File: src/rtl/vid_stream_capture.sv
// Clocked-video receiver: registers RGB/sync inputs, packs each frame into a
// valid/ready stream packet with sop/eop through a show-ahead FIFO, and measures frame size.
module vid_stream_capture #(
  parameter int DATA_W      = 24,
  parameter int CNT_W       = 12,
  parameter int FIFO_DEPTH  = 16,
  parameter bit SYNC_ACTIVE = 1'b0
) (
  input  logic              clk,
  input  logic              reset_n,
  input  logic              enable,
  input  logic [DATA_W-1:0] vid_data,
  input  logic              vid_datavalid,
  input  logic              vid_h_sync,
  input  logic              vid_v_sync,
  output logic [DATA_W-1:0] st_data,
  output logic              st_valid,
  input  logic              st_ready,
  output logic              st_sop,
  output logic              st_eop,
  output logic [CNT_W-1:0]  frame_width,
  output logic [CNT_W-1:0]  frame_height,
  output logic              frame_done,
  output logic              overflow,
  input  logic              clear_overflow
);

  localparam int AW = $clog2(FIFO_DEPTH);
  localparam logic [CNT_W-1:0] CNT_MAX = '1;

  typedef enum logic [1:0] {WAIT_VS, ACTIVE, DROP} state_t;

  state_t state, next_state;

  logic [DATA_W-1:0] data_r;
  logic              dv_r, hs_r, vs_r, hs_d, vs_d;
  logic              hs_edge, vs_edge;

  logic              pend_valid, pend_sop, first_seen;
  logic [DATA_W-1:0] pend_data;
  logic [CNT_W-1:0]  pix_cnt, line_cnt, width_cap;

  logic [DATA_W+1:0] mem [FIFO_DEPTH];
  logic [AW:0]       wr_ptr, rd_ptr;
  logic [DATA_W+1:0] head;
  logic              full, empty, pop, push_ok;

  logic              push_req, push_eop, ovf_set, done, capture, start;

  // Syncs reset to their idle level so leaving reset never looks like an edge
  always_ff @(posedge clk or negedge reset_n) begin
    if (!reset_n) begin
      data_r <= '0;
      dv_r   <= 1'b0;
      hs_r   <= ~SYNC_ACTIVE;
      vs_r   <= ~SYNC_ACTIVE;
      hs_d   <= ~SYNC_ACTIVE;
      vs_d   <= ~SYNC_ACTIVE;
    end else begin
      data_r <= vid_data;
      dv_r   <= vid_datavalid;
      hs_r   <= vid_h_sync;
      vs_r   <= vid_v_sync;
      hs_d   <= hs_r;
      vs_d   <= vs_r;
    end
  end

  assign hs_edge = (hs_r == SYNC_ACTIVE) && (hs_d != SYNC_ACTIVE);
  assign vs_edge = (vs_r == SYNC_ACTIVE) && (vs_d != SYNC_ACTIVE);

  assign empty   = (wr_ptr == rd_ptr);
  assign full    = (wr_ptr[AW] != rd_ptr[AW]) && (wr_ptr[AW-1:0] == rd_ptr[AW-1:0]);
  assign pop     = !empty && st_ready;
  assign push_ok = push_req && (!full || pop);

  always_ff @(posedge clk or negedge reset_n) begin
    if (!reset_n) state <= WAIT_VS;
    else          state <= next_state;
  end

  always_comb begin
    next_state = state;
    case (state)
      WAIT_VS, DROP: if (vs_edge) next_state = enable ? ACTIVE : WAIT_VS;
      ACTIVE: begin
        if (ovf_set)      next_state = DROP;
        else if (vs_edge) next_state = enable ? ACTIVE : WAIT_VS;
      end
      default: next_state = WAIT_VS;
    endcase
  end

  // A v_sync edge closes the current packet and takes priority over a pixel
  always_comb begin
    push_req = 1'b0;
    push_eop = 1'b0;
    capture  = 1'b0;
    if (state == ACTIVE) begin
      if (vs_edge) begin
        push_req = pend_valid;
        push_eop = 1'b1;
      end else if (dv_r) begin
        push_req = pend_valid;
        capture  = 1'b1;
      end
    end
    ovf_set = push_req && full && !pop;
    done    = (state == ACTIVE) && vs_edge && pend_valid && !ovf_set;
    start   = vs_edge && enable && !ovf_set;
  end

  always_ff @(posedge clk or negedge reset_n) begin
    if (!reset_n) begin
      pend_valid <= 1'b0;
      pend_sop   <= 1'b0;
      pend_data  <= '0;
      first_seen <= 1'b0;
    end else if (vs_edge || ovf_set) begin
      pend_valid <= 1'b0;
      if (start) first_seen <= 1'b0;
    end else if (capture) begin
      pend_valid <= 1'b1;
      pend_data  <= data_r;
      pend_sop   <= !first_seen;
      first_seen <= 1'b1;
    end
  end

  // Width comes from the first line holding pixels; the last line is counted at v_sync
  always_ff @(posedge clk or negedge reset_n) begin
    if (!reset_n) begin
      pix_cnt      <= '0;
      line_cnt     <= '0;
      width_cap    <= '0;
      frame_width  <= '0;
      frame_height <= '0;
      frame_done   <= 1'b0;
    end else begin
      frame_done <= done;
      if (done) begin
        frame_width  <= (line_cnt == '0) ? pix_cnt : width_cap;
        frame_height <= (pix_cnt != '0 && line_cnt != CNT_MAX) ? line_cnt + CNT_W'(1) : line_cnt;
      end
      if (start) begin
        pix_cnt   <= '0;
        line_cnt  <= '0;
        width_cap <= '0;
      end else if (state == ACTIVE) begin
        if (hs_edge) begin
          pix_cnt <= '0;
          if (pix_cnt != '0 && line_cnt != CNT_MAX) line_cnt <= line_cnt + CNT_W'(1);
          if (pix_cnt != '0 && line_cnt == '0)      width_cap <= pix_cnt;
        end else if (capture && pix_cnt != CNT_MAX) begin
          pix_cnt <= pix_cnt + CNT_W'(1);
        end
      end
    end
  end

  always_ff @(posedge clk or negedge reset_n) begin
    if (!reset_n) begin
      wr_ptr   <= '0;
      rd_ptr   <= '0;
      overflow <= 1'b0;
    end else begin
      if (push_ok) wr_ptr <= wr_ptr + (AW+1)'(1);
      if (pop)     rd_ptr <= rd_ptr + (AW+1)'(1);
      if (ovf_set)             overflow <= 1'b1;
      else if (clear_overflow) overflow <= 1'b0;
    end
  end

  always_ff @(posedge clk) begin
    if (push_ok) mem[wr_ptr[AW-1:0]] <= {pend_data, pend_sop, push_eop};
  end

  // Outputs are masked while empty so stale FIFO storage never shows
  assign head     = mem[rd_ptr[AW-1:0]];
  assign st_valid = !empty;
  assign st_data  = empty ? '0 : head[DATA_W+1:2];
  assign st_sop   = !empty && head[1];
  assign st_eop   = !empty && head[0];

endmodule

File: config.mk
export PLATFORM = asap7
export DESIGN_NAME = vid_stream_capture
export DESIGN_NICKNAME = d
export VERILOG_FILES = /design/src/rtl/vid_stream_capture.sv
export SDC_FILE = /design/constraint.sdc
export NUM_CORES = 1
export LEC_CHECK = 0
export ABC_CLOCK_PERIOD_IN_PS = 600
export BUFFER_PORTS_ARGS = -buffer_cell BUFx3_ASAP7_75t_R
export CORE_ASPECT_RATIO = 2
export CORE_MARGIN = 1
export CORE_UTILIZATION = 45
export CORNER = BC
export CTS_BUF_LIST = BUFx4_ASAP7_75t_R BUFx8_ASAP7_75t_R
export CTS_CLUSTER_SIZE = 8
export DETAILED_ROUTE_END_ITERATION = 7
export HOLD_SLACK_MARGIN = 8.0
export PLACE_DENSITY = 0.68
export SKIP_CTS_REPAIR_TIMING = 1
export SLEW_MARGIN = 20
export SYNTH_ARGS = -nofsm -noshare
export SYNTH_HDL_FRONTEND = slang
export SYNTH_SLANG_ARGS = --single-unit
export TNS_END_PERCENT = 20
File: constraint.sdc
# times in ps, capacitances in fF
create_clock -name clk -period 600 [get_ports clk]
set_clock_uncertainty 20 [all_clocks]
set_input_delay 30 -clock clk [delete_from_list [all_inputs] [get_ports clk]]
set_output_delay 30 -clock clk [all_outputs]
set_load 1 [all_outputs]
File: asap7_excerpts/config.mk
# Some lines of asap7/config.mk
# A value set with ?= is a default, which the design's own settings replace.
export DONT_USE_CELLS          = *x1p*_ASAP7* *xp*_ASAP7*
export DONT_USE_CELLS          += SDF* ICG*
export IO_PLACER_H             ?= M4
export IO_PLACER_V             ?= M5
export MIN_ROUTING_LAYER       ?= M2
export MIN_CLK_ROUTING_LAYER   ?= M4
export MAX_ROUTING_LAYER       ?= M7
File: asap7_excerpts/tech.lef
# Some lines of asap7/lef/asap7_tech_1x_201209.lef
LAYER M2
  TYPE ROUTING ;
  DIRECTION HORIZONTAL ;
  WIDTH 0.018 ;
  PITCH 0.045 0.036 ;
END M2
LAYER M3
  TYPE ROUTING ;
  DIRECTION VERTICAL ;
  PITCH 0.036 ;
  WIDTH 0.018 ;
END M3
LAYER M4
  TYPE ROUTING ;
  DIRECTION HORIZONTAL ;
  PITCH 0.048 ;
  WIDTH 0.024 ;
END M4
LAYER M5
  TYPE ROUTING ;
  DIRECTION VERTICAL ;
  PITCH 0.048 ;
  WIDTH 0.024 ;
END M5
LAYER M6
  TYPE ROUTING ;
  DIRECTION HORIZONTAL ;
  PITCH 0.064 ;
  WIDTH 0.032 ;
END M6
LAYER M7
  TYPE ROUTING ;
  DIRECTION VERTICAL ;
  PITCH 0.064 ;
  WIDTH 0.032 ;
  TYPE ROUTING ;
  DIRECTION VERTICAL ;
END M7
# Some lines of asap7/lef/asap7sc7p5t_28_R_1x_220121a.lef
SITE asap7sc7p5t
  CLASS CORE ;
  SIZE 0.054 BY 0.270 ;
END asap7sc7p5t
File: asap7_excerpts/setRC.tcl
# Some lines of asap7/setRC.tcl
# Resistance in kohm and capacitance in fF, per um of wire. Final timing uses extracted values instead.
set_layer_rc -layer M2 -resistance 4.62311E-02 -capacitance 1.84542E-01
set_layer_rc -layer M3 -resistance 3.63251E-02 -capacitance 1.53955E-01
set_layer_rc -layer M4 -resistance 2.03083E-02 -capacitance 1.89434E-01
set_layer_rc -layer M5 -resistance 1.93005E-02 -capacitance 1.71593E-01
set_layer_rc -layer M6 -resistance 1.18619E-02 -capacitance 1.76146E-01
set_layer_rc -layer M7 -resistance 1.25311E-02 -capacitance 1.47030E-01
set_wire_rc -signal -resistance 3.23151E-02 -capacitance 1.73323E-01
set_wire_rc -clock -resistance 5.13971E-02 -capacitance 1.44549E-01
File: asap7_excerpts/cells.lib
/* Parts of the Liberty data used for synthesis and timing (excerpt, values as in the source).
   Cells: for some kinds of gate, the type with the most instances after synthesis of the first run.
   It also covers part of the worst setup path after layout of the first run. Delay tables are given
   for some arcs of that path, cut to the rows and columns near its slews and loads. Where several
   tables fit an arc's edges, the slowest sets its delay; tables that set no delay on this path are
   left out. Units and nominal conditions, the same in each file, are given once. Other cells,
   attributes and tables are omitted. */
/* asap7/lib/NLDM/asap7sc7p5t_AO_RVT_FF_nldm_211120.lib.gz */
library (asap7sc7p5t_AO_RVT_FF_nldm_211120) {
  delay_model : table_lookup;
  capacitive_load_unit (1,ff);
  leakage_power_unit : "1pW";
  time_unit : "1ps";
  voltage_unit : "1V";
  nom_temperature : 0;
  nom_voltage : 0.77;
  operating_conditions (PVT_0P77V_0C) {
    process : 1;
    temperature : 0;
    voltage : 0.77;
  }
  cell (AOI21x1_ASAP7_75t_R) {
    area : 0.11664;
    leakage_power () {
      value : 80.7926;
    }
    pin (Y) {
      direction : output;
      function : "(!A1 * !B) + (!A2 * !B)";
    }
    pin (A1) {
      direction : input;
      capacitance : 1.23979;
    }
    pin (A2) {
      direction : input;
      capacitance : 1.08977;
    }
    pin (B) {
      direction : input;
      capacitance : 1.24162;
    }
  }
}
/* asap7/lib/NLDM/asap7sc7p5t_INVBUF_RVT_FF_nldm_220122.lib.gz */
library (asap7sc7p5t_INVBUF_RVT_FF_nldm_211120) {
  lu_table_template (delay_template_7x7_x1) {
    variable_1 : input_net_transition;
    variable_2 : total_output_net_capacitance;
  }
  cell (BUFx3_ASAP7_75t_R) {
    area : 0.08748;
    pin (Y) {
      direction : output;
      function : "A";
      timing () {
        related_pin : "A";
        timing_sense : positive_unate;
        timing_type : combinational;
        cell_fall (delay_template_7x7_x1) {
          index_1 ("5, 10, 20");
          index_2 ("1.44, 2.88");
          values ( \
            "12.1753, 13.7857", \
            "13.7892, 15.4008", \
            "16.8735, 18.4813" \
          );
        }
      }
    }
    pin (A) {
      direction : input;
      capacitance : 0.693513;
    }
  }
  cell (BUFx6f_ASAP7_75t_R) {
    area : 0.1458;
    pin (Y) {
      direction : output;
      function : "A";
      timing () {
        related_pin : "A";
        timing_sense : positive_unate;
        timing_type : combinational;
        cell_fall (delay_template_7x7_x1) {
          index_1 ("20, 40, 80, 160, 320");
          index_2 ("92.16, 184.32");
          values ( \
            "53.1437, 89.5148", \
            "57.9089, 94.2168", \
            "64.7215, 101.006", \
            "74.0139, 110.301", \
            "87.9994, 124.265" \
          );
        }
      }
    }
    pin (A) {
      direction : input;
      capacitance : 1.33316;
    }
  }
  cell (INVx1_ASAP7_75t_R) {
    area : 0.04374;
    leakage_power () {
      value : 32.6162;
    }
    pin (Y) {
      direction : output;
      function : "!A";
    }
    pin (A) {
      direction : input;
      capacitance : 0.683716;
    }
  }
}
/* asap7/lib/NLDM/asap7sc7p5t_OA_RVT_FF_nldm_211120.lib.gz */
library (asap7sc7p5t_OA_RVT_FF_nldm_211120) {
  lu_table_template (delay_template_7x7_x1) {
    variable_1 : input_net_transition;
    variable_2 : total_output_net_capacitance;
  }
  cell (OA211x2_ASAP7_75t_R) {
    area : 0.11664;
    leakage_power () {
      value : 109.87;
    }
    pin (Y) {
      direction : output;
      function : "(A1 * B * C) + (A2 * B * C)";
      timing () {
        related_pin : "A2";
        timing_sense : positive_unate;
        timing_type : combinational;
        cell_fall (delay_template_7x7_x1) {
          index_1 ("80, 160");
          index_2 ("1.44, 2.88");
          values ( \
            "40.6716, 43.6046", \
            "52.8442, 56.0481" \
          );
        }
      }
      timing () {
        related_pin : "B";
        timing_sense : positive_unate;
        timing_type : combinational;
        when : "(A1 * A2 * C)";
        cell_fall (delay_template_7x7_x1) {
          index_1 ("10, 20");
          index_2 ("1.44, 2.88, 5.76");
          values ( \
            "27.1545, 30.0301, 34.6137", \
            "30.2822, 33.1619, 37.7473" \
          );
        }
      }
    }
    pin (A1) {
      direction : input;
      capacitance : 0.541166;
    }
    pin (A2) {
      direction : input;
      capacitance : 0.570419;
    }
    pin (B) {
      direction : input;
      capacitance : 0.437017;
    }
    pin (C) {
      direction : input;
      capacitance : 0.447261;
    }
  }
  cell (OA21x2_ASAP7_75t_R) {
    area : 0.10206;
    pin (Y) {
      direction : output;
      function : "(A1 * B) + (A2 * B)";
      timing () {
        related_pin : "A2";
        timing_sense : positive_unate;
        timing_type : combinational;
        cell_fall (delay_template_7x7_x1) {
          index_1 ("10, 20");
          index_2 ("1.44, 2.88, 5.76");
          values ( \
            "18.2879, 20.7219, 24.8418", \
            "21.2878, 23.7336, 27.8441" \
          );
        }
      }
    }
    pin (A1) {
      direction : input;
      capacitance : 0.618357;
    }
    pin (A2) {
      direction : input;
      capacitance : 0.64849;
    }
    pin (B) {
      direction : input;
      capacitance : 0.636321;
    }
  }
}
/* asap7/lib/NLDM/asap7sc7p5t_SIMPLE_RVT_FF_nldm_211120.lib.gz */
library (asap7sc7p5t_SIMPLE_RVT_FF_nldm_250407) {
  lu_table_template (delay_template_7x7) {
    variable_1 : input_net_transition;
    variable_2 : total_output_net_capacitance;
  }
  cell (NAND2x1_ASAP7_75t_R) {
    area : 0.08748;
    cell_leakage_power : 73.0228;
    leakage_power () {
      value : 73.0228;
    }
    pin (Y) {
      direction : output;
      function : "(!A) + (!B)";
    }
    pin (A) {
      direction : input;
      capacitance : 1.07898;
    }
    pin (B) {
      direction : input;
      capacitance : 1.08055;
    }
  }
  cell (OR3x1_ASAP7_75t_R) {
    area : 0.08748;
    pin (Y) {
      direction : output;
      function : "(A) + (B) + (C)";
      timing () {
        related_pin : "C";
        timing_sense : positive_unate;
        timing_type : combinational;
        cell_fall (delay_template_7x7) {
          index_1 ("10, 20");
          index_2 ("0.72, 1.44");
          values ( \
            "20.6325, 23.1986", \
            "22.3352, 24.8895" \
          );
        }
      }
    }
    pin (A) {
      direction : input;
      capacitance : 0.653695;
    }
    pin (B) {
      direction : input;
      capacitance : 0.613187;
    }
    pin (C) {
      direction : input;
      capacitance : 0.646268;
    }
  }
}
/* asap7/lib/NLDM/asap7sc7p5t_SEQ_RVT_FF_nldm_220123.lib */
library (asap7sc7p5t_SEQ_RVT_FF_nldm_220123) {
  lu_table_template (delay_template_7x7) {
    variable_1 : input_net_transition;
    variable_2 : total_output_net_capacitance;
  }
  cell (DFFASRHQNx1_ASAP7_75t_R) {
    area : 0.37908;
    pin (QN) {
      direction : output;
      function : "IQN";
      timing () {
        related_pin : "CLK";
        timing_sense : non_unate;
        timing_type : rising_edge;
        cell_fall (delay_template_7x7) {
          index_1 ("10, 20");
          index_2 ("1.44, 2.88");
          values ( \
            "41.9779, 48.2945", \
            "44.7739, 51.0991" \
          );
        }
      }
    }
    pin (CLK) {
      direction : input;
      capacitance : 0.503152;
    }
    pin (D) {
      direction : input;
      capacitance : 0.623429;
    }
    pin (RESETN) {
      direction : input;
      capacitance : 0.802909;
    }
    pin (SETN) {
      direction : input;
      capacitance : 1.16446;
    }
    ff (IQN,IQNN) {
      clear : "!SETN";
      clocked_on : "CLK";
      next_state : "!D";
      preset : "!RESETN";
    }
  }
  cell (DFFHQNx1_ASAP7_75t_R) {
    area : 0.2916;
    leakage_power () {
      value : 150.698;
    }
    pin (QN) {
      direction : output;
      function : "IQN";
    }
    pin (CLK) {
      direction : input;
      capacitance : 0.52201;
    }
    pin (D) {
      direction : input;
      capacitance : 0.62135;
    }
    ff (IQN,IQNN) {
      clocked_on : "CLK";
      next_state : "!D";
    }
  }
}
-- Use of the excerpt's cells after synthesis of the first run
- instances and area (library cell ; number ; area of all instances (um^2)):
    NAND2x1 ; 422 ; 36.917
    DFFHQNx1 ; 416 ; 121.306
    INVx1 ; 264 ; 11.547
    AOI21x1 ; 252 ; 29.393
    OA211x2 ; 230 ; 26.827
    OA21x2 ; 218 ; 22.249
    DFFASRHQNx1 ; 130 ; 49.280
    OR3x1 ; 121 ; 10.585
    BUFx3 ; 46 ; 4.024
    BUFx6f ; 10 ; 1.458
    types not in the excerpt (26) ; 770 ; 69.459
    total ; 2879 ; 383.046

-- Worst setup path after layout of the first run, arc by arc
Loads are pin plus wire capacitance. Wire resistance can move a delay away from a plain table lookup.
- path kind: flip-flop to output port
- launch clock arrival: 70.3 ps
- arcs (library cell ; arc ; transitions ; input wire delay (ps) ; input transition (ps) ; fanout ; load capacitance (fF) ; arc delay (ps) ; output arrival (ps)):
    DFFASRHQNx1 ; CLK to QN ; rise to fall ; 0.0 ; 10.4 ; 2 ; 2.67 ; 47.4 ; 117.7
    BUFx6f ; A to Y ; fall to fall ; 0.1 ; 26.1 ; 133 ; 131.12 ; 38.3 ; 156.1
    BUFx6f ; A to Y ; fall to fall ; 77.5 ; 256.8 ; 118 ; 113.86 ; 80.9 ; 314.5
    OA211x2 ; A2 to Y ; fall to fall ; 22.0 ; 132.9 ; 1 ; 0.77 ; 47.3 ; 383.8
    OR3x1 ; C to Y ; fall to fall ; 0.1 ; 12.3 ; 1 ; 0.56 ; 20.4 ; 404.3
    OA211x2 ; B to Y ; fall to fall ; 0.0 ; 10.2 ; 1 ; 0.78 ; 25.9 ; 430.3
    OA21x2 ; A2 to Y ; fall to fall ; 0.1 ; 14.6 ; 1 ; 1.94 ; 20.4 ; 450.7
    BUFx3 ; A to Y ; fall to fall ; 0.5 ; 13.1 ; 1 ; 1.33 ; 14.6 ; 465.8
- arrival time: 465.9 ps
- data required time: 550.0 ps
- path slack: 84.1 ps

==> summary.md, run 1 <==
| Metric | Value |
|---|---|
| Layout fillers | `4191` |
| Core Rows | `152` |
| Clock transition at path regs | `11 ps` |
| Synth Cell Area | `383.0 µm²` |
| Slew margin rel. | `0.1602` |
| Crit-path cells | `BUFx6f -> BUFx6f -> OA211x2 -> OR3x1 -> OA211x2 -> OA21x2 -> BUFx3` |
| WL M4 | `757 µm` |
| DP Wirelength | `5101 µm` |
| Bufs and invs on worst path | `3` |
| P_int | `4429 µW` |
| Unrepaired setup endpoints after global routing | `false` |
| Hold Vio Cnt, Final | `0` |
| Worst min-delay path class | `reg -> reg` |
| Top cell type's share of synthesized area | `0.3167` |
| Leakage | `0.2556 µW` |
| Top_reg_cell synth | `DFFHQNx1` |
| Net Sw Frac | `0.3339` |
| FMAX | `1938 MHz` |
| Total negative slack | `0 ps` |
| Sw power | `2220 µW` |
| Critical Path AT | `466 ps` |
| Seq cells post-synth | `546` |
| GRT Util Overall | `0.1071` |
| Synth warn | `1` |
| CP max FO | `133` |
| Highest metal used | `M5` |
| Clock buffer count from CTS | `78` |
| WL M3 | `4973 µm` |
| Placed insts | `3154` |
| Initial core utilization | `0.4537` |
| Reg area | `170.6 µm²` |
| Largest net degree at the start of global routing | `134` |
| Final Critical Period | `515.9 ps` |
| Sequential Power Share | `0.401` |
| FFs w/ async S/R, synth | `0.2381` |
| Wl on M2 | `2998 µm` |
| Port Buffer Count | `84` |
| RePlAce Congestion | `0.5610` |
| Hold WS | `13.24 ps` |
| Endpoint class of the critical path | `output pin` |
| Detail Route Antenna Nets | `0` |
| First-pass GRT wire length | `13100 µm` |
| Slack of the worst reg-to-reg path | `164 ps` |
| Worst setup margin | `84.07 ps` |
| Die Area | `979.0 µm²` |
| Outcome | `finished clean` |
| Die W | `22.63 µm` |
| WL final | `8945 µm` |
| Logic pwr share | `0.415` |
| Peak VDD IR | `6.196 mV` |
| Synth Instances | `2879` |
| Post-synthesis sequential area ratio | `0.4453` |
| Drt first pass iters | `4` |
| TritonCTS clock tree | `done` |
| Max-Cap Viols | `0` |
| Family with the most delay on the worst path | `buffers and inverters` |
| CTS Buffer Depth | `3` |
| Synth unique cells | `36` |
| Clock group share of total power | `0.184` |
| Final Setup Violations | `0` |
| WL/cell | `2.570 µm` |
| DP Worst Slack | `175.1 ps` |
| DR vias/cell | `7.562` |
| Avg Cell Area, Syn | `0.1330 µm²` |
| Multi-input logic area | `179.7 µm²` |
| Drc violations | `0` |
| Crit Path Class | `reg -> out` |
| Number of global-route vias before repair | `23750` |
| Critical Path Max Stage Delay | `81 ps` |
| Share of layout cells above drive strength 1 | `0.3528` |
| P&R area growth vs syn | `9.493%` |
| Initial drt markers | `597` |
| Post-synth top area cell | `DFFHQNx1` |
| PD cells | `15850 nW/µm²` |
| Max-slew violations | `0` |
| CTS Root Cell | `BUFx8` |
| Tightest Pin Transition | `268.7 ps` |
| Leading post-synthesis cells by cell area | `DFFHQNx1 (32%), DFFASRHQNx1 (13%), NAND2x1 (9.6%), AOI21x1 (7.7%), OA211x2 (7.0%)` |
| Fin cells | `3481` |
| Clock Sinks | `546` |
| Antenna Cells | `0` |
| Later-pin clock latency in the skew report | `71 ps` |
| Period utilization | `0.8599` |
| Die height | `43.26 µm` |
| Core Region | `844.4 µm²` |
| Via count | `26320` |
| Crit path required time | `550 ps` |
| # IOs | `85` |
| NumNets Final | `3176` |
| CTS HTree Levels | `3` |
| Cell at the slowest stage of the critical path | `BUFx6f` |
| Startpoint types | `register` |
| Grt total ovfl | `0` |
[final cells by class]
cell class              count  share of cell area
multi-input cells        1802              0.4285
flip-flops and latches    546              0.4067
repair buffers            322             0.06080
clock buffers             106             0.03970
inverters                 264             0.02757
well taps                 304             0.02114
tie cells                 130             0.01356
clock inverters             7            0.002016
[registers in the layout, summed over array words and instances (netlist names), 2 cells and up]
| signal | count |
|---|---|
| data_r | 24 |
| rd_ptr | 5 |
| pend_data | 24 |
| pix_cnt | 12 |
| state | 2 |
| mem | 416 |
| frame_height | 12 |
| line_cnt | 12 |
| wr_ptr | 5 |
| frame_width | 12 |
| width_cap | 12 |
[power groups by stage]
stage	clock network [µW]	registers, µW	logic (µW)
after floorplan	0	2530	2480
after global placement	0	2700	2680
after detailed placement	0	2710	2710
after CTS	1230	2670	2720
after global routing	1280	2700	2870
final	1220	2670	2760
[cells by family (layout without fill, tap and decap cells)]
group / after synthesis / count (layout) / synth area share
DFF: 546 / 546 / 0.4453
other: 1 / 130 / 0.0001142
and+or+nand+nor: 1000 / 1000 / 0.2344
AOI/OAI and AO/OA: 778 / 778 / 0.2246
xor gates and xnor gates: 24 / 24 / 0.01005
buffers and inverters: 530 / 699 / 0.08549
[cell usage after synthesis, types with 9 or more instances]
library cell	instances
AO21x1	54
AND4x1	9
BUFx3	46
NAND2x1	422
NOR2x1	19
OAI21x1	20
OA21x2	218
OA211x2	230
AOI21x1	252
BUFx2	204
AND2x2	176
INVx1	264
OR4x1	10
AND3x1	192
XOR2x2	14
OR2x2	17
DFFASRHQNx1	130
DFFHQNx1	416
XNOR2x2	10
BUFx6f	10
OR3x1	121
[per-layer routing]
metal	vias to the layer above	track usage
M7	-	0
M6	0	0
M5	0	0.02488
M4	159	0.02212
M3	1346	0.2469
M2	14870	0.2213
M1	9946	-
[worst reg2reg max path: stages, from the launching register on]
cell and delay [ps]:
DFFASRHQNx1 67, XOR2x2 38, OR4x1 19, OA211x2 89, AND3x2 123, OA21x2 70
[placed cells by master, fill, tap and decap left out, drive strengths merged]
master / instances
AO22: 1
OR2: 17
AND5: 3
OR3: 122
DFFHQN: 416
DFFASRHQN: 130
NOR2: 19
INV: 270
OR5: 6
NAND2: 428
OA21: 218
OAI21: 20
XNOR2: 10
NOR3: 3
OA211: 230
AND4: 9
AND2: 177
NAND3: 9
BUF: 428
TIEHI: 130
OA33: 1
OR4: 10
CKINVDC: 1
XOR2: 14
AND3: 197
AOI21: 252
AO32: 2
AO21: 54
[final timing paths]
check,start,to,depth (start not counted)
setup / recovery,rd_ptr[0]$_DFFE_PN0P_,st_eop,7
hold / removal,hs_r$_DFF_PN1_,hs_d$_DFF_PN1_,1
setup reg to reg,wr_ptr[1]$_DFFE_PN0P_,mem[13][18]$_DFFE_PP_,5
hold reg to reg,hs_r$_DFF_PN1_,hs_d$_DFF_PN1_,1
max in group asynchronous,reset_n,vs_r$_DFF_PN1_,7
min in group asynchronous,reset_n,pend_data[15]$_DFFE_PN0P_,7
[stage by stage]
stage	total power (µW)	utilization	area (µm²)
2_1_floorplan	5010	-	388.7
3_3_place_gp	5375	0.4574	386.2
3_5_place_dp	5414	0.4574	386.2
4_1_cts	6615	0.4781	403.7
5_1_grt	6847	0.4967	419.4
6_report	6649	0.4967	419.4
No activity file was read; power rests on OpenSTA's default activity.
==> run 2, diff against run 1 <==
--- a/config.mk
+++ b/config.mk
@@ -6,7 +6,7 @@
 export NUM_CORES = 1
 export LEC_CHECK = 0
 export ABC_CLOCK_PERIOD_IN_PS = 600
-export BUFFER_PORTS_ARGS = -buffer_cell BUFx3_ASAP7_75t_R
+export BUFFER_PORTS_ARGS = -buffer_cell BUFx2_ASAP7_75t_R
 export CORE_ASPECT_RATIO = 2
 export CORE_MARGIN = 1
 export CORE_UTILIZATION = 45
@@ -16,7 +16,6 @@
 export DETAILED_ROUTE_END_ITERATION = 7
 export HOLD_SLACK_MARGIN = 8.0
 export PLACE_DENSITY = 0.68
-export SKIP_CTS_REPAIR_TIMING = 1
 export SLEW_MARGIN = 20
 export SYNTH_ARGS = -nofsm -noshare
 export SYNTH_HDL_FRONTEND = slang
==> run 2 against run 1 <==
Net effect:
- hold slack improved by 0.47 ps
- fmax increased by 3.5%
- total power decreased by 0.74%
- die area unchanged
- wire length decreased by 0.93%
- combinational power decreased by 1%
- core utilization decreased by 0.17 points
- via count increased by 0.57%
- flip-flop and latch count unchanged
==> summary.md, run 2 (synthesis results as in run 1) <==
| Metric | Value |
|---|---|
| Core Rows | `152` |
| Worst min-delay path class | `reg -> reg` |
| RePlAce Congestion | `0.5564` |
| Reg2reg start | `wr_ptr[1]$_DFFE_PN0P_` |
| CTS Root Cell | `BUFx8` |
| Drt first pass iters | `4` |
| WL/cell | `2.549 µm` |
| DR vias/cell | `7.614` |
| Hold Path Origin | `hs_r$_DFF_PN1_` |
| Die Area | `979.0 µm²` |
| Peak VDD IR | `5.213 mV` |
| Clock Sinks | `546` |
| Outcome | `finished clean` |
| Post-CTS Resized | `0` |
| Detail Route Antenna Nets | `0` |
| Die W | `22.63 µm` |
| Die height | `43.26 µm` |
| Via count | `26470` |
| Critical Path AT | `449 ps` |
| Hold Vio Cnt, Final | `0` |
| Final Cell Area | `418.0 µm²` |
| TritonCTS clock tree | `done` |
| Antenna Cells | `0` |
| Slew margin rel. | `0.2723` |
| Unrepaired setup endpoints after global routing | `false` |
| DP Worst Slack | `165.7 ps` |
| Net Sw Frac | `0.3344` |
| Worst setup margin | `101.3 ps` |
| Endpoint class of the critical path | `output pin` |
| Total negative slack | `0 ps` |
| Clock group share of total power | `0.183` |
| CTS HTree Levels | `3` |
| Initial core utilization | `0.4537` |
| Drc violations | `0` |
| Crit Path Class | `reg -> out` |
| Clock buffer count from CTS | `78` |
| Period utilization | `0.8312` |
| Final Setup Violations | `0` |
| Worst Reg2Reg Path Length in Cells | `5` |
| Number of global-route vias before repair | `25030` |
| Worst Hold Depth | `1` |
| Core Region | `844.4 µm²` |
| First-pass GRT wire length | `13410 µm` |
| DP Wirelength | `5080 µm` |
| Most common cell after layout, fill and taps aside | `NAND2x1` |
| Sequential Power Share | `0.404` |
| WL final | `8862 µm` |
| Max reg flops | `416` |
| Grt total ovfl | `0` |
| Largest net degree at the start of global routing | `142` |
| Max-Cap Viols | `0` |
| Leakage | `0.2538 µW` |
| Clock transition at path regs | `11 ps` |
| # IOs | `85` |
| Later-pin clock latency in the skew report | `72 ps` |
| Placed Area | `384.9 µm²` |
| Share of layout cells above drive strength 1 | `0.3520` |
| Hold Buf Count CTS | `212` |
| Port Buffer Count | `84` |
| PD cells | `15790 nW/µm²` |
| Total power | `6599 µW` |
| Tightest Pin Transition | `232.9 ps` |
| Worst setup path start | `rd_ptr[2]$_DFFE_PN0P_` |
| P&R area growth vs syn | `9.124%` |
| P_int | `4392 µW` |
| Startpoint types | `register` |
| GRT Util Overall | `0.1090` |
| CTS Buffer Depth | `3` |
| Layout fillers | `4101` |
| FMAX | `2005 MHz` |
| CP max FO | `54` |
| Final Critical Period | `498.7 ps` |
| Sw power | `2207 µW` |
| NumNets Final | `3176` |
| Max-slew violations | `0` |
| Commonest non-fill, non-tap cells in the layout | `NAND2x1 (422), DFFHQNx1 (416), BUFx2 (295)` |
| Post-CTS Setup Inserts | `0` |
| Crit path required time | `550 ps` |
| Initial drt markers | `572` |
| Logic pwr share | `0.413` |
run 2: power groups by stage:
stage / clock network (µW) / logic (µW) / registers, µW
after floorplan: 0 / 2480 / 2530
after global placement: 0 / 2630 / 2700
after detailed placement: 0 / 2660 / 2710
after CTS: 1220 / 2700 / 2670
after global routing: 1260 / 2840 / 2700
final: 1210 / 2720 / 2670
run 2: per-layer routing:
| metal | wire, µm | up-vias | part of all wire | track usage |
|---|---|---|---|---|
| M7 | 0 | - | 0 | 0 |
| M6 | 3 | 0 | 0.00034 | 0 |
| M2 | 2932 | 14930 | 0.33 | 0.2174 |
| M5 | 183 | 2 | 0.021 | 0.02053 |
| M1 | - | 9942 | - | - |
| M3 | 4990 | 1416 | 0.56 | 0.2603 |
| M4 | 752 | 189 | 0.085 | 0.02312 |
run 2: layout make-up:
class                      instances  area (µm²)  area share
multi-input combinational       1802       179.7      0.4299
inverter                         264       11.56     0.02766
timing repair buffer             322       24.63     0.05891
tap                              304       8.865     0.02121
sequential                       546       170.6      0.4081
tie                              130       5.686     0.01360
clock buffer                     105       16.62     0.03976
clock inverter                     4      0.3353   0.0008023
run 2: path summary, 6_finish.rpt:
path,endpoint,slack (ps)
worst min register to register,hs_d$_DFF_PN1_,14
worst max register to register,mem[13][17]$_DFFE_PP_,153
min in group asynchronous,frame_width[10]$_DFFE_PN0P_,14
worst min-delay path,hs_d$_DFF_PN1_,14
max in group asynchronous,vs_d$_DFF_PN1_,487
worst max-delay path,st_data[23],101
run 2: worst max-delay path: stages (launching register included):
cell and delay (ps):
DFFASRHQNx1 46, BUFx3 57, INVx1 72, BUFx3 46, OR3x1 44, AND3x1 14
OA21x2 19, BUFx2 16
run 2: stage by stage:
step / cells / util / hold slack [ps]
6_report: 3477 / 0.4950 / 13.71
4_1_cts: 3475 / 0.4943 / 10.03
5_1_grt: 3477 / 0.4950 / 9.461
3_5_place_dp: 3154 / 0.4559 / 11.11
2_1_floorplan: 3008 / - / -15.79
3_3_place_gp: 3154 / 0.4559 / 11.11
==> run 3, diff against run 2 <==
--- a/config.mk
+++ b/config.mk
@@ -5,7 +5,7 @@
 export SDC_FILE = /design/constraint.sdc
 export NUM_CORES = 1
 export LEC_CHECK = 0
-export ABC_CLOCK_PERIOD_IN_PS = 600
+export ABC_CLOCK_PERIOD_IN_PS = 430
 export BUFFER_PORTS_ARGS = -buffer_cell BUFx2_ASAP7_75t_R
 export CORE_ASPECT_RATIO = 2
 export CORE_MARGIN = 1
@@ -15,7 +15,7 @@
 export CTS_CLUSTER_SIZE = 8
 export DETAILED_ROUTE_END_ITERATION = 7
 export HOLD_SLACK_MARGIN = 8.0
-export PLACE_DENSITY = 0.68
+export PLACE_DENSITY = 0.7
 export SLEW_MARGIN = 20
 export SYNTH_ARGS = -nofsm -noshare
 export SYNTH_HDL_FRONTEND = slang
==> constraint.sdc (replaced) <==
# times in ps, capacitances in fF
create_clock -name clk -period 430 [get_ports clk]
set_clock_uncertainty 20 [all_clocks]
set_input_delay 21.5 -clock clk [delete_from_list [all_inputs] [get_ports clk]]
set_output_delay 21.5 -clock clk [all_outputs]
set_load 1 [all_outputs]
==> run 3 against run 2 <==
Net effect:
- critical path depth did not move
- die area unchanged
- global-route usage hardly changed
- hold slack improved by 0.33 ps
- non-clock buffer count is 68 higher
- sequential share of layout area shrank 0.65 points
- combinational power up 41%
- total power increased by 40%
- core utilization grew 0.80 points
- wire length rose by 0.39%
- flip-flop and latch count unchanged
- critical path type unchanged
==> summary.md, run 3 (synthesis results as in run 1) <==
| Metric | Value |
|---|---|
| Leakage | `0.2609 µW` |
| Crit path required time | `389 ps` |
| Number of global-route vias before repair | `25100` |
| Drt first pass iters | `4` |
| Reg2reg start | `wr_ptr[1]$_DFFE_PN0P_` |
| Tightest Pin Transition | `174.7 ps` |
| CP max FO | `76` |
| Clock Sinks | `546` |
| Core Region | `844.4 µm²` |
| Antenna Cells | `0` |
| GRT Util Overall | `0.1087` |
| Outcome | `finished clean` |
| TritonCTS clock tree | `done` |
| Core Rows | `152` |
| Cell at the slowest stage of the critical path | `DFFASRHQNx1` |
| PD cells | `21790 nW/µm²` |
| Die Area | `979.0 µm²` |
| Multi-input logic area | `179.7 µm²` |
| P&R area growth vs syn | `10.88%` |
| Final Setup Violations | `0` |
| Port Buffer Count | `84` |
| Period utilization | `0.9719` |
| Layout fillers | `4185` |
| Sw power | `3127 µW` |
| Endpoint class of the critical path | `output pin` |
| Clock group share of total power | `0.182` |
| Die height | `43.26 µm` |
| NumNets Final | `3244` |
| Via count | `26560` |
| Startpoint types | `register` |
| Total negative slack | `0 ps` |
| Hold WS | `14.04 ps` |
| Clock transition at path regs | `11 ps` |
| Initial drt markers | `612` |
| Crit-path cells | `BUFx6f -> BUFx16f -> OA211x2 -> OR3x1 -> AND3x1 -> OA21x2 -> BUFx2` |
| CTS Buffer Depth | `3` |
| Worst min-delay path class | `reg -> reg` |
| Worst Reg2Reg Path Length in Cells | `7` |
| Slew margin rel. | `0.4542` |
| Clock buffer count from CTS | `78` |
| Reg area | `170.6 µm²` |
| CTS Root Cell | `BUFx8` |
| Later-pin clock latency in the skew report | `72 ps` |
| Max reg flops | `416` |
| First-pass GRT wire length | `13420 µm` |
| Final Critical Period | `417.9 ps` |
| Drc violations | `0` |
| Die W | `22.63 µm` |
| Commonest non-fill, non-tap cells in the layout | `NAND2x1 (422), DFFHQNx1 (416), BUFx2 (326)` |
| Grt total ovfl | `0` |
| Peak VDD IR | `6.608 mV` |
| Initial core utilization | `0.4537` |
| Sequential Power Share | `0.403` |
| Most common cell after layout, fill and taps aside | `NAND2x1` |
| Critical Path Max Stage Delay | `60 ps` |
| P_int | `6128 µW` |
| DP Wirelength | `5466 µm` |
| Hold Path Origin | `hs_r$_DFF_PN1_` |
| Critical Path AT | `376 ps` |
| Largest net degree at the start of global routing | `133` |
| Detail Route Antenna Nets | `0` |
| Slack of the worst reg-to-reg path | `59 ps` |
| Worst Hold Depth | `1` |
| DR vias/cell | `7.489` |
| Unrepaired setup endpoints after global routing | `false` |
| Max-Cap Viols | `0` |
| RePlAce Congestion | `0.5730` |
| Max-slew violations | `0` |
| Crit Path Class | `reg -> out` |
| FMAX | `2393 MHz` |
| WL/cell | `2.509 µm` |
| Worst reg2reg endpoint | `mem[8][14]$_DFFE_PP_` |
| Hold Vio Cnt, Final | `0` |
| Logic pwr share | `0.415` |
| # IOs | `85` |
| WL final | `8897 µm` |
| WHS Endpoint | `hs_d$_DFF_PN1_` |
| CTS HTree Levels | `3` |
| Final Util | `0.5030` |
| Net Sw Frac | `0.3379` |
| Share of layout cells above drive strength 1 | `0.3652` |
==> run 3: worst max path at each step <==
stage	startpoint	endpoint	slack (ps)	depth (start not counted)
2_1_floorplan	rd_ptr[1]$_DFFE_PN0P_	mem[13][20]$_DFFE_PP_	159	9
3_3_place_gp	wr_ptr[1]$_DFFE_PN0P_	mem[8][19]$_DFFE_PP_	72	7
5_1_grt	rd_ptr[0]$_DFFE_PN0P_	st_data[0]	1	8
3_5_place_dp	wr_ptr[1]$_DFFE_PN0P_	mem[8][16]$_DFFE_PP_	66	7
6_report	rd_ptr[0]$_DFFE_PN0P_	st_data[11]	12	7
4_1_cts	rd_ptr[0]$_DFFE_PN0P_	st_data[11]	20	6
==> run 3: what timing repair did <==
| action | 4_1_cts | 5_1_grt |
|---|---|---|
| endpoints found under the hold margin | 122 | 0 |
| hold buffers | 244 | 0 |
| setup buffers | 0 | 2 |
| endpoints found under the setup margin | 0 | 5 |
==> run 3: worst max-delay path, delay by kind of cell, from the launching register on <==
family | cells | cell delay (ps)
AO/OA/AOI/OAI | 2 | 59
buffers and inverters | 3 | 85
AND/OR/NAND/NOR | 2 | 34
flip-flops | 1 | 60
==> run 3: layout make-up <==
| type | instances | share of cell area |
|---|---|---|
| tie | 130 | 0.01339 |
| clock buffer | 104 | 0.03872 |
| tap | 304 | 0.02087 |
| clock inverter | 6 | 0.001373 |
| timing repair buffer | 390 | 0.07374 |
| sequential | 546 | 0.4016 |
| multi-input combinational | 1802 | 0.4231 |
| inverter | 264 | 0.02722 |
==> run 3: through the flow <==
step                      worst slack, ps  total power [µW]  cell area (µm²)  cells
after floorplan                     159.0              6991            388.7   3008
after global placement              71.91              7468            388.7   3187
after detailed placement            66.11              7516            388.7   3187
after CTS                           19.80              9229            423.6   3541
after global routing                1.325              9522            424.7   3546
final                               12.09              9256            424.7   3546
==> run 3: power groups by stage <==
stage	Combinational (µW)	Clock, µW	Sequential [µW]
floorplan	3460	0	3530
global placement	3690	0	3770
detailed placement	3730	0	3790
CTS	3800	1700	3730
global route	3990	1770	3770
finish	3840	1690	3730
==> run 3: per-layer routing <==
| metal | vias to the layer above | track usage | wire length, µm |
|---|---|---|---|
| M1 | 10080 | - | - |
| M6 | 0 | 0 | 3 |
| M4 | 157 | 0.01969 | 702 |
| M3 | 1302 | 0.2588 | 5006 |
| M5 | 2 | 0.02313 | 203 |
| M7 | - | 0 | 0 |
| M2 | 15010 | 0.2192 | 2982 |
